## config.mk

```make
export PLATFORM = asap7
export DESIGN_NAME = intr_ctrl
export DESIGN_NICKNAME = d
export VERILOG_FILES = /design/src/rtl/intr_ctrl_pkg.sv /design/src/rtl/intr_prio_enc.sv /design/src/rtl/intr_ctrl.sv
export SDC_FILE = /design/constraint.sdc
export NUM_CORES = 1
export LEC_CHECK = 0
export BUFFER_PORTS_ARGS = -buffer_cell BUFx2_ASAP7_75t_R
export CORE_MARGIN = 1.2
export CORE_UTILIZATION = 50
export CORNER = BC
export CTS_CLUSTER_DIAMETER = 5
export DETAILED_ROUTE_END_ITERATION = 16
export PLACE_DENSITY = 0.79
export SLEW_MARGIN = 10
export SYNTH_ARGS = -nofsm -noshare
export SYNTH_HDL_FRONTEND = slang
export SYNTH_SLANG_ARGS = --single-unit
```

## constraint.sdc

```tcl
# times in ps, capacitances in fF
create_clock -name clk -period 239 [get_ports clk]
set_input_delay 23.9 -clock clk [delete_from_list [all_inputs] [get_ports clk]]
set_output_delay 23.9 -clock clk [all_outputs]
set_load 0.5 [all_outputs]
```

## src/rtl/intr_ctrl_pkg.sv

```systemverilog
// intr_ctrl shared constants: CP0 register map, FSM encodings,
// interrupt vector base and Status field positions.
package intr_ctrl_pkg;

  localparam logic [4:0] CP0_STATUS = 5'd12;
  localparam logic [4:0] CP0_CAUSE  = 5'd13;
  localparam logic [4:0] CP0_EPC    = 5'd14;

  localparam logic [2:0] ST_IDLE    = 3'd0;
  localparam logic [2:0] ST_WAIT    = 3'd1;
  localparam logic [2:0] ST_ENTER   = 3'd2;
  localparam logic [2:0] ST_HANDLER = 3'd3;
  localparam logic [2:0] ST_RETURN  = 3'd4;

  localparam logic [31:0] VEC_BASE = 32'h0000_0800;

  localparam int IE_BIT = 0;
  localparam int IM_LSB = 8;
  localparam int IM_W   = 4;

  function automatic logic [31:0] vec_addr(
    input logic [1:0] src
  );
    return VEC_BASE + {26'd0, src, 4'd0};
  endfunction

endpackage

```

## src/rtl/intr_prio_enc.sv

```systemverilog
// intr_prio_enc: 4-bit lowest-set-bit priority encoder.
// Bit 0 has the highest priority.
module intr_prio_enc (
  input  logic [3:0] req,
  output logic [1:0] idx,
  output logic       valid
);

  always_comb begin
    idx   = 2'd0;
    valid = |req;
    priority case (1'b1)
      req[0]:  idx = 2'd0;
      req[1]:  idx = 2'd1;
      req[2]:  idx = 2'd2;
      req[3]:  idx = 2'd3;
      default: idx = 2'd0;
    endcase
  end

endmodule

```

## src/rtl/intr_ctrl.sv

```systemverilog
// intr_ctrl: CP0 Status/Cause/EPC plus interrupt entry/return FSM.
// Define INTR_VECTORED_EN for per-source handler vectors.
module intr_ctrl (
  input  logic        clk,
  input  logic        rst,
  input  logic [3:0]  IntReq,
  input  logic        Stall,
  input  logic [31:0] ID_PC,
  input  logic        ID_InDelay,
  input  logic        mtc0,
  input  logic        eret,
  input  logic [4:0]  CP0_Addr,
  input  logic [31:0] CP0_WData,
  output logic [31:0] CP0_RData,
  output logic        IntFlush,
  output logic        PCRedirect,
  output logic [31:0] RedirectPC,
  output logic        InHandler
);
  import intr_ctrl_pkg::*;

  logic [2:0]  state;
  logic [2:0]  state_nxt;
  logic        ie;
  logic [3:0]  im;
  logic [31:0] epc;
  logic [31:0] redirect_q;
  logic        in_handler;

  logic [3:0]  masked;
  logic [1:0]  src_idx;
  logic        src_vld;
  logic        pending;
  logic        go;
  logic        is_enter;
  logic        is_return;
  logic [31:0] enter_pc;

  assign masked = IntReq & im;

  intr_prio_enc u_enc (
    .req   (masked),
    .idx   (src_idx),
    .valid (src_vld)
  );

  assign pending   = ie & ~in_handler & src_vld;
  assign go        = ~Stall & ~ID_InDelay & ~mtc0;
  assign is_enter  = (state == ST_ENTER);
  assign is_return = (state == ST_RETURN);

`ifdef INTR_VECTORED_EN
  logic [1:0] src_q;
  logic       unused_src_q;

  assign enter_pc     = vec_addr(src_idx);
  assign unused_src_q = ^src_q;

  always_ff @(posedge clk) begin
    if (rst) begin
      src_q <= 2'd0;
    end else if (is_enter) begin
      src_q <= src_idx;
    end
  end
`else
  logic unused_src;

  assign enter_pc   = VEC_BASE;
  assign unused_src = ^src_idx;
`endif

  always_comb begin
    state_nxt = state;
    unique case (state)
      ST_IDLE: begin
        if (pending) begin
          state_nxt = ST_WAIT;
        end else if (eret && !Stall) begin
          state_nxt = ST_RETURN;
        end
      end
      ST_WAIT: begin
        if (!pending) begin
          state_nxt = ST_IDLE;
        end else if (go) begin
          state_nxt = ST_ENTER;
        end
      end
      ST_ENTER: state_nxt = ST_HANDLER;
      ST_HANDLER: begin
        if (eret && !Stall) begin
          state_nxt = ST_RETURN;
        end
      end
      ST_RETURN: state_nxt = ST_IDLE;
      default:   state_nxt = ST_IDLE;
    endcase
  end

  // ENTER/RETURN own IE and EPC, so mtc0 is dropped in those cycles
  always_ff @(posedge clk) begin
    if (rst) begin
      state      <= ST_IDLE;
      ie         <= 1'b0;
      im         <= 4'd0;
      epc        <= 32'd0;
      redirect_q <= 32'd0;
      in_handler <= 1'b0;
    end else begin
      state <= state_nxt;
      if (is_enter) begin
        epc        <= ID_PC;
        ie         <= 1'b0;
        in_handler <= 1'b1;
        redirect_q <= enter_pc;
      end else if (is_return) begin
        ie         <= 1'b1;
        in_handler <= 1'b0;
        redirect_q <= epc;
      end else if (mtc0) begin
        if (CP0_Addr == CP0_STATUS) begin
          ie <= CP0_WData[IE_BIT];
          im <= CP0_WData[IM_LSB +: IM_W];
        end else if (CP0_Addr == CP0_EPC) begin
          epc <= CP0_WData;
        end
      end
    end
  end

  always_comb begin
    CP0_RData = 32'd0;
    case (CP0_Addr)
      CP0_STATUS: begin
        CP0_RData[IE_BIT]             = ie;
        CP0_RData[IM_LSB +: IM_W]     = im;
      end
      CP0_CAUSE: CP0_RData[IM_LSB +: IM_W] = IntReq;
      CP0_EPC:   CP0_RData = epc;
      default:   CP0_RData = 32'd0;
    endcase
  end

  always_comb begin
    IntFlush   = is_enter | is_return;
    PCRedirect = is_enter | is_return;
    RedirectPC = redirect_q;
    if (is_enter) begin
      RedirectPC = enter_pc;
    end else if (is_return) begin
      RedirectPC = epc;
    end
    InHandler = in_handler;
  end

endmodule

```

==> results of run 1 <==
-- final cells by class --
type	instances	area (sq um)
fill	613	41.3
multi-input combinational	306	30.2
sequential	73	21.3
timing repair buffer	175	13.8
clock buffer	15	2.41
inverter	52	2.27
tap	78	2.27
clock inverter	1	0.0729
-- power groups by stage --
stage | combinational, uW | sequential (uW) | clock [uW]
after CTS | 146 | 485 | 439
after floorplan | 103 | 501 | 0
final | 148 | 485 | 437
after global placement | 141 | 502 | 0
after detailed placement | 142 | 502 | 0
after global routing | 155 | 485 | 454
-- repair_timing --
item,4_1_cts,5_1_grt
endpoints found under the setup margin,28,29
hold buffers,6,0
cloned,0,2
pin swaps,0,26
resized for setup,11,5
hold endpoints to repair,10,0
setup buffers,1,6
-- logic make-up after synthesis --
| logic type | after synthesis | synth area share [%] |
|---|---|---|
| simple gates | 187 | 28.6 |
| buf+inv | 119 | 13.1 |
| compound gates | 119 | 22.2 |
| flops | 73 | 36.1 |
-- sequential cells by signal, summed over array words and instances (netlist names) --
name	cells
ie	1
epc	32
state	3
im	4
redirect_q	32
InHandler	1
-- metal layers --
| layer | GRT usage (%) | up-vias | share of wire (%) | routed length [microns] |
|---|---|---|---|---|
| M3 | 16.6 | 307 | 45 | 600 |
| M4 | 3.74 | 79 | 11 | 143 |
| M6 | 0 | 0 | 0 | 0 |
| M1 | - | 1856 | - | - |
| M2 | 18.9 | 2383 | 38 | 518 |
| M7 | 0 | - | 0 | 0 |
| M5 | 4.29 | 0 | 6.3 | 85 |
-- metrics by stage --
stage	TNS (ps)	setup WS (ps)	power [uW]
2_1_floorplan	0	36.7	604
3_3_place_gp	0	36.7	643
3_5_place_dp	0	32.5	644
4_1_cts	-0.0760	-0.0760	1070
5_1_grt	0	0.968	1090
6_report	0	7.69	1070
-- how the worst max path moves through the flow --
stage,start,slack (ps),cells past startpoint,end
3_5_place_dp,state[2]$_SDFFE_PP0P_,33,5,RedirectPC[16]
3_3_place_gp,state[2]$_SDFFE_PP0P_,37,4,RedirectPC[19]
2_1_floorplan,state[0]$_SDFFE_PP0P_,37,7,im[0]$_SDFFE_PP0P_
6_report,state[0]$_SDFFE_PP0P_,8,6,RedirectPC[23]
5_1_grt,state[0]$_SDFFE_PP0P_,1,6,RedirectPC[3]
4_1_cts,state[0]$_SDFFE_PP0P_,-0.08,6,RedirectPC[16]
-- critical path, stage by stage, from the launching register on --
cell and delay, ps:
DFFHQNx1 46, BUFx3 18, NAND2x1 10, OR2x6 25, BUFx12f 15, OA211x2 29, BUFx2 14
-- placed cells by master, fill, tap and decap left out, drive strengths merged, types with 10 or more instances in the layout --
| cell | Yosys | layout |
|---|---|---|
| AO21 | 34 | 34 |
| INV | 52 | 53 |
| DFFHQN | 73 | 73 |
| OA211 | 62 | 62 |
| NAND2 | 65 | 65 |
| AND2 | 81 | 81 |
| BUF | 67 | 190 |
| OA21 | 10 | 10 |
| NOR2 | 19 | 19 |
==> impl_metrics.env, run 1 <==
export IMPL_rrSetupSlack_ps=31
export IMPL_cp_max_fo=14
export IMPL_vias_per_cell=6.61
export IMPL_hold_depth=3
export IMPL_cts_max_path_buffers=2
export IMPL_initial_utilization_pct=51.8
export IMPL_timing_hold_ws_ps=1.85
export IMPL_syn_area_sq_um=58.9
export IMPL_synthFlopType="DFFHQNx1"
export IMPL_die_area_sq_um=176
export IMPL_syn_inst=498
export IMPL_intPower_uw=836
export IMPL_rsz0062_at_grt="false"
export IMPL_synth_nets=577
export IMPL_rows=39
export IMPL_cts_inserted_buffers=9
export IMPL_route_detailed_drc=0
export IMPL_cts_tree="built"
export IMPL_yosysWarnings=1
export IMPL_synth_area_per_cell_sq_um=0.118
export IMPL_ys_seq_elements=73
export IMPL_pwr_share_comb_pct=13.8
export IMPL_status="finished clean"
export IMPL_finish_net_count=696
export IMPL_wl_per_cell_microns=1.93
export IMPL_cts_htree_levels=3
export IMPL_min_to="state[2]$_SDFFE_PP0P_"
export IMPL_r2r_end="epc[23]$_SDFFE_PP0P_"
export IMPL_antenna_cells=0
export IMPL_die_h_microns=13.3
export IMPL_yosysMostFrequentCell="AND2x2"
export IMPL_skew_ps=2.86
export IMPL_reg2reg_depth=7
export IMPL_p_leak_uw=0.0505
export IMPL_grt_pass1_wl_mm=2.07
export IMPL_dr_pass1_iters=2
export IMPL_ir_drop_uv=6020
export IMPL_path_clk_slew_ps=18
export IMPL_io_buffers=145
export IMPL_coreArea_sq_um=114
export IMPL_timing_fmax_ghz=4.32
export IMPL_setup_viol=0
export IMPL_cp_arrival_ps=207
export IMPL_globalplace_congestion=0.545
export IMPL_hold_class="in -> reg"
export IMPL_hold_viol=0
export IMPL_grt_pass1_vias=4534
export IMPL_overflow=0
export IMPL_final_layout_size_suffix_gt1_share_pct=57.1
export IMPL_dp_hpwl_microns=993
export IMPL_yosysTopAreaCellShare_pct=36.1
export IMPL_drt_iter0_drc=71
export IMPL_fin_crit_ps=231
export IMPL_pin_count=146
export IMPL_syn2layout_area_growth_pct=22.8
export IMPL_clk_insertion_delay_late_ps=46
export IMPL_synth_common_cells="81 x AND2x2, 73 x DFFHQNx1, 65 x NAND2x1"
export IMPL_clk_root_buffer_cell="BUFx4"
export IMPL_powerDensity_mw_per_mm2=14800
export IMPL_relSlewSlack_pct=77.0
export IMPL_synth_area_top_cells="DFFHQNx1 36%, OA211x2 12%, AND2x2 12%, NAND2x1 9.6%, BUFx2 6.9%"
export IMPL_power_switching_share_pct=21.8
export IMPL_stdcell_count=700
export IMPL_synthArstFlopShare_pct=0
export IMPL_min_delay_start="Stall"
export IMPL_synth_distinct_cells=27
export IMPL_grt_total_usage_pct=8.86
export IMPL_post_route_util_pct=63.7
export IMPL_drt_total_wl_mm=1.35
export IMPL_start_kind="register"
export IMPL_clock_sinks=73
export IMPL_fin_crit_sh_pct=96.8
export IMPL_clockPowerShare_pct=40.8
export IMPL_cp_end_kind="primary output"
export IMPL_antenna_left=0
export IMPL_finalMaxSlewViolations=0
export IMPL_dpl_cell_area_sq_um=67.9
export IMPL_vias=4625
export IMPL_die_x_microns=13.3
export IMPL_synth_top_cell_by_area="DFFHQNx1"
export IMPL_dp_cells=669
export IMPL_pwr_share_seq_pct=45.4
export IMPL_max_cap_violations=0
export IMPL_grt_start_max_net_pins=41
export IMPL_switching_power_uw=234
export IMPL_crit_required_ps=215
export IMPL_synth_seq_area_share_pct=36.1
export IMPL_worstReg2RegStart="state[1]$_SDFFE_PP0P_"
export IMPL_criticalPathCategory="reg -> out"
export IMPL_worstMarginPinSlew_ps=73.6
export IMPL_final_cell_area_sq_um=72.4
Power figures use the tool's default switching activity.
==> run 2: changes to the inputs <==
==> constraint.sdc (replaced) <==
# times in ps, capacitances in fF
create_clock -name clk -period 239 [get_ports clk]
set_input_delay 47.8 -clock clk [delete_from_list [all_inputs] [get_ports clk]]
set_output_delay 47.8 -clock clk [all_outputs]
set_load 0.5 [all_outputs]
==> impl_metrics.env, run 2 (synthesis gave the netlist of run 1 again) <==
export IMPL_status="finished with violations"
export IMPL_violations="setup timing"
export IMPL_io_buffers=145
export IMPL_p_total_uw=908
export IMPL_vias_per_cell=6.52
export IMPL_die_h_microns=13.3
export IMPL_path_clk_slew_ps=16
export IMPL_antenna_left=0
export IMPL_dr_pass1_iters=4
export IMPL_grt_pass1_wl_mm=2.04
export IMPL_coreArea_sq_um=114
export IMPL_cts_tree="built"
export IMPL_route_m4_wl_microns=136
export IMPL_dp_hpwl_microns=986
export IMPL_timing_hold_ws_ps=15.7
export IMPL_finish_net_count=693
export IMPL_worst_slack_ps=-17.3
export IMPL_cts_inserted_buffers=9
export IMPL_die_x_microns=13.3
export IMPL_largestRegisters="epc x32, redirect_q x32, im x4"
export IMPL_cp_end_kind="primary output"
export IMPL_start_kind="register"
export IMPL_clock_sinks=73
export IMPL_cts_max_path_buffers=2
export IMPL_initial_utilization_pct=51.8
export IMPL_wl_m2_microns=512
export IMPL_clk_insertion_delay_late_ps=45
export IMPL_relSlewSlack_pct=79.5
export IMPL_rsz0062_at_grt="true"
export IMPL_skew_ps=2.17
export IMPL_p_leak_uw=0.0496
export IMPL_cp_arrival_ps=209
export IMPL_die_area_sq_um=176
export IMPL_finalMaxSlewViolations=0
export IMPL_wl_per_cell_microns=1.85
export IMPL_cp_max_fo=24
export IMPL_vias=4530
export IMPL_layout_commonest_cell="BUFx2"
export IMPL_pin_count=146
export IMPL_timing_fmax_ghz=3.90
export IMPL_clk_root_buffer_cell="BUFx4"
export IMPL_crit_required_ps=191
export IMPL_fillers=617
export IMPL_fin_crit_sh_pct=107
export IMPL_dr_wl_m3_microns=563
export IMPL_grt_start_max_net_pins=34
export IMPL_layout_common_cells="135 x BUFx2, 80 x AND2x2, 71 x DFFHQNx1, 63 x NAND2x1, 62 x OA211x2"
export IMPL_overflow=0
export IMPL_hold_class="in -> reg"
export IMPL_dpl_cell_area_sq_um=68.4
export IMPL_worstMarginPinSlew_ps=65.6
export IMPL_hold_viol=0
export IMPL_syn2layout_area_growth_pct=20.9
export IMPL_hold_buffers=0
export IMPL_globalplace_congestion=0.549
export IMPL_drt_iter0_drc=51
export IMPL_fin_crit_ps=256
export IMPL_grt_total_usage_pct=8.74
export IMPL_powerDensity_mw_per_mm2=12700
export IMPL_ir_drop_uv=5770
export IMPL_antenna_cells=0
export IMPL_final_cell_area_sq_um=71.3
export IMPL_final_layout_size_suffix_gt1_share_pct=56.9
export IMPL_max_cap_violations=0
export IMPL_drt_total_wl_mm=1.29
export IMPL_rows=39
export IMPL_post_route_util_pct=62.7
export IMPL_setup_viol=32
export IMPL_route_detailed_drc=0
export IMPL_rrSetupSlack_ps=25
export IMPL_criticalPathCategory="reg -> out"
export IMPL_grt_pass1_vias=4351
export IMPL_cts_htree_levels=3
export IMPL_fin_tns_setup_ps=-447
==> run 2: critical path: stages (launching register included) <==
cell and delay, ps:
DFFHQNx2 54, NAND2x2 15, OR2x2 21, BUFx12f 16, NAND2x1 7, OA211x2 27
BUFx3 13
==> run 2: stage by stage <==
stage	setup slack, ps	cells
2_1_floorplan	19.9	498
3_3_place_gp	18.2	674
3_5_place_dp	14.2	674
4_1_cts	-16.1	693
5_1_grt	-24.3	695
6_report	-17.3	695
==> run 2: cell type report <==
type	count	area, sq um	share of cell area (%)
well taps	78	2.27	3.19
flip-flops and latches	73	21.3	29.9
clock buffers	14	1.37	1.92
multi-input cells	306	30.2	42.4
inverters	52	2.27	3.19
repair buffers	172	13.8	19.4
==> run 2: report_power, final <==
part           total, uW  internal, uW  switching, uW
combinational        150          90.2           59.5
clock                273           126            147
sequential           486           479           6.57
==> run 2: final timing paths <==
| check | startpoint | endpoint | cells after the start |
|---|---|---|---|
| min | rst | redirect_q[11]$_SDFF_PP0_ | 2 |
| max reg2reg | state[0]$_SDFFE_PP0P_ | im[2]$_SDFFE_PP0P_ | 7 |
| max | state[0]$_SDFFE_PP0P_ | RedirectPC[26] | 6 |
| min reg2reg | epc[0]$_SDFFE_PP0P_ | epc[0]$_SDFFE_PP0P_ | 1 |
==> run 2: layer usage <==
| layer | part of all wire [%] | vias up | global-route usage, % |
|---|---|---|---|
| M6 | 0 | 0 | 0 |
| M4 | 11 | 72 | 3.74 |
| M1 | - | 1848 | - |
| M5 | 5.7 | 2 | 3.97 |
| M7 | 0 | - | 0 |
| M2 | 40 | 2335 | 19.3 |
| M3 | 44 | 273 | 16.0 |
==> run 2: repair_timing <==
item                       4_1_cts  5_1_grt
setup buffers                    5        2
pin swaps                        1        0
setup endpoints to repair       34       34
gates resized for setup         20        3
==> run 3: changes to the inputs <==
GPL_ROUTABILITY_DRIVEN = 0   (was not set)
SKIP_LAST_GASP = 1   (was not set)
==> impl_metrics.env, run 3 (synthesis gave the netlist of run 1 again) <==
export IMPL_layout_commonest_cell="BUFx2"
export IMPL_grt_total_usage_pct=8.74
export IMPL_start_kind="register"
export IMPL_io_buffers=145
export IMPL_die_x_microns=13.3
export IMPL_rrSetupSlack_ps=24
export IMPL_syn2layout_area_growth_pct=22.1
export IMPL_ir_drop_uv=5800
export IMPL_vias=4545
export IMPL_powerDensity_mw_per_mm2=12700
export IMPL_vias_per_cell=6.50
export IMPL_cp_arrival_ps=209
export IMPL_setup_viol=32
export IMPL_grt_pass1_wl_mm=2.04
export IMPL_fin_crit_ps=256
export IMPL_cp_cell_sequence="NAND2x2, NOR2x1, BUFx10, NAND2x1, OA211x2, BUFx2"
export IMPL_r2r_end="im[2]$_SDFFE_PP0P_"
export IMPL_dr_pass1_iters=4
export IMPL_hold_class="in -> reg"
export IMPL_violations="setup timing"
export IMPL_cts_inserted_buffers=9
export IMPL_layout_common_cells="143 x BUFx2, 77 x AND2x2, 71 x DFFHQNx1, 64 x NAND2x1, 62 x OA211x2"
export IMPL_worstMarginPinSlew_ps=65.3
export IMPL_largestRegisters="epc x32, redirect_q x32, im x4"
export IMPL_finish_net_count=697
export IMPL_antenna_cells=0
export IMPL_hold_depth=2
export IMPL_rows=39
export IMPL_reg2reg_depth=7
export IMPL_hold_viol=0
export IMPL_critPathMaxStageDelay_ps=54
export IMPL_wl_per_cell_microns=1.90
export IMPL_worst_slack_ps=-17.4
export IMPL_min_to="redirect_q[11]$_SDFF_PP0_"
export IMPL_max_cap_violations=0
export IMPL_clk_root_buffer_cell="BUFx4"
export IMPL_cp_depth=6
export IMPL_status="finished with violations"
export IMPL_drt_total_wl_mm=1.33
export IMPL_route_detailed_drc=0
export IMPL_p_leak_uw=0.0508
export IMPL_relSlewSlack_pct=79.6
export IMPL_rsz0062_at_grt="true"
export IMPL_pin_count=146
export IMPL_cts_htree_levels=3
export IMPL_grt_start_max_net_pins=34
export IMPL_final_layout_size_suffix_gt1_share_pct=57.0
export IMPL_pre_cts_ws_ps=14.2
export IMPL_cp_num_buf_inv=2
export IMPL_crit_required_ps=191
export IMPL_coreArea_sq_um=114
export IMPL_antenna_left=0
export IMPL_criticalPathCategory="reg -> out"
export IMPL_skew_ps=2.14
export IMPL_drt_iter0_drc=67
export IMPL_finalMaxSlewViolations=0
export IMPL_die_area_sq_um=176
export IMPL_initial_utilization_pct=51.8
export IMPL_min_delay_start="rst"
export IMPL_timing_fmax_ghz=3.90
export IMPL_grt_pass1_vias=4353
export IMPL_clk_insertion_delay_late_ps=45
export IMPL_cts_tree="built"
export IMPL_timing_hold_ws_ps=15.4
export IMPL_overflow=0
export IMPL_die_h_microns=13.3
export IMPL_critPathTopFamily="flip-flops"
export IMPL_dp_hpwl_microns=986
export IMPL_critical_path_slowest_cell="DFFHQNx2"
export IMPL_cts_max_path_buffers=2
export IMPL_clock_sinks=73
export IMPL_cp_max_fo=30
export IMPL_worstReg2RegStart="state[0]$_SDFFE_PP0P_"
export IMPL_path_clk_slew_ps=16
export IMPL_fin_crit_sh_pct=107
export IMPL_cp_end_kind="primary output"
## run 3: cell types whose count changed in the layout (fill, tap and decap cells not counted), moves of 3 or more
cell / before / now
BUFx2: 135 / 143
AND2x4: 1 / 4
AND2x2: 80 / 77
BUFx3: 31 / 23
## run 3: cell type report
| cell class | count | area (sq um) |
|---|---|---|
| fillers | 616 | 41.8 |
| multi-input cells | 306 | 30.4 |
| flip-flops and latches | 73 | 21.3 |
| repair buffers | 176 | 14.3 |
| inverters | 52 | 2.27 |
| well taps | 78 | 2.27 |
| clock buffers | 14 | 1.37 |
## run 3: what timing repair did
item,in CTS,in global routing
resized for setup,9,15
setup buffers,5,3
endpoints found under the setup margin,34,34
cloned,0,3
hold buffers,0,0
pin swaps,1,1
## run 3: power by group
part / leakage, uW / switching, uW / internal (uW) / total (uW)
combinational: 0.0378 / 60.5 / 92.3 / 153
sequential: 0.0121 / 6.62 / 479 / 486
clock: 0.000989 / 147 / 126 / 273
## run 3: how the worst max path moves through the flow
stage	start	endpoint	slack, ps
after global placement	state[2]$_SDFFE_PP0P_	RedirectPC[30]	18
after global routing	state[0]$_SDFFE_PP0P_	RedirectPC[15]	-25
after floorplan	state[0]$_SDFFE_PP0P_	RedirectPC[11]	20
final	state[0]$_SDFFE_PP0P_	RedirectPC[19]	-17
after CTS	state[0]$_SDFFE_PP0P_	RedirectPC[27]	-17
after detailed placement	state[0]$_SDFFE_PP0P_	RedirectPC[16]	14
## run 3: routing by layer
| layer | vias up | track usage (%) | part of all wire (%) | routed length [microns] |
|---|---|---|---|---|
| M6 | 0 | 0 | 0 | 0 |
| M2 | 2328 | 19.3 | 39 | 518 |
| M1 | 1856 | - | - | - |
| M3 | 289 | 16.0 | 44 | 588 |
| M7 | - | 0 | 0 | 0 |
| M4 | 72 | 3.74 | 11 | 142 |
| M5 | 0 | 3.97 | 5.7 | 75 |
## run 3: stage by stage
stage / area, sq um / utilization [%] / instances / total power, uW / TNS (ps)
final: 72.0 / 63.3 / 699 / 911 / -435
after global routing: 72.0 / 63.3 / 699 / 936 / -701
after CTS: 70.8 / 62.3 / 693 / 909 / -449
after detailed placement: 68.4 / 60.2 / 674 / 644 / 0
after global placement: 68.4 / 60.2 / 674 / 643 / 0
after floorplan: 58.9 / - / 498 / 604 / 0
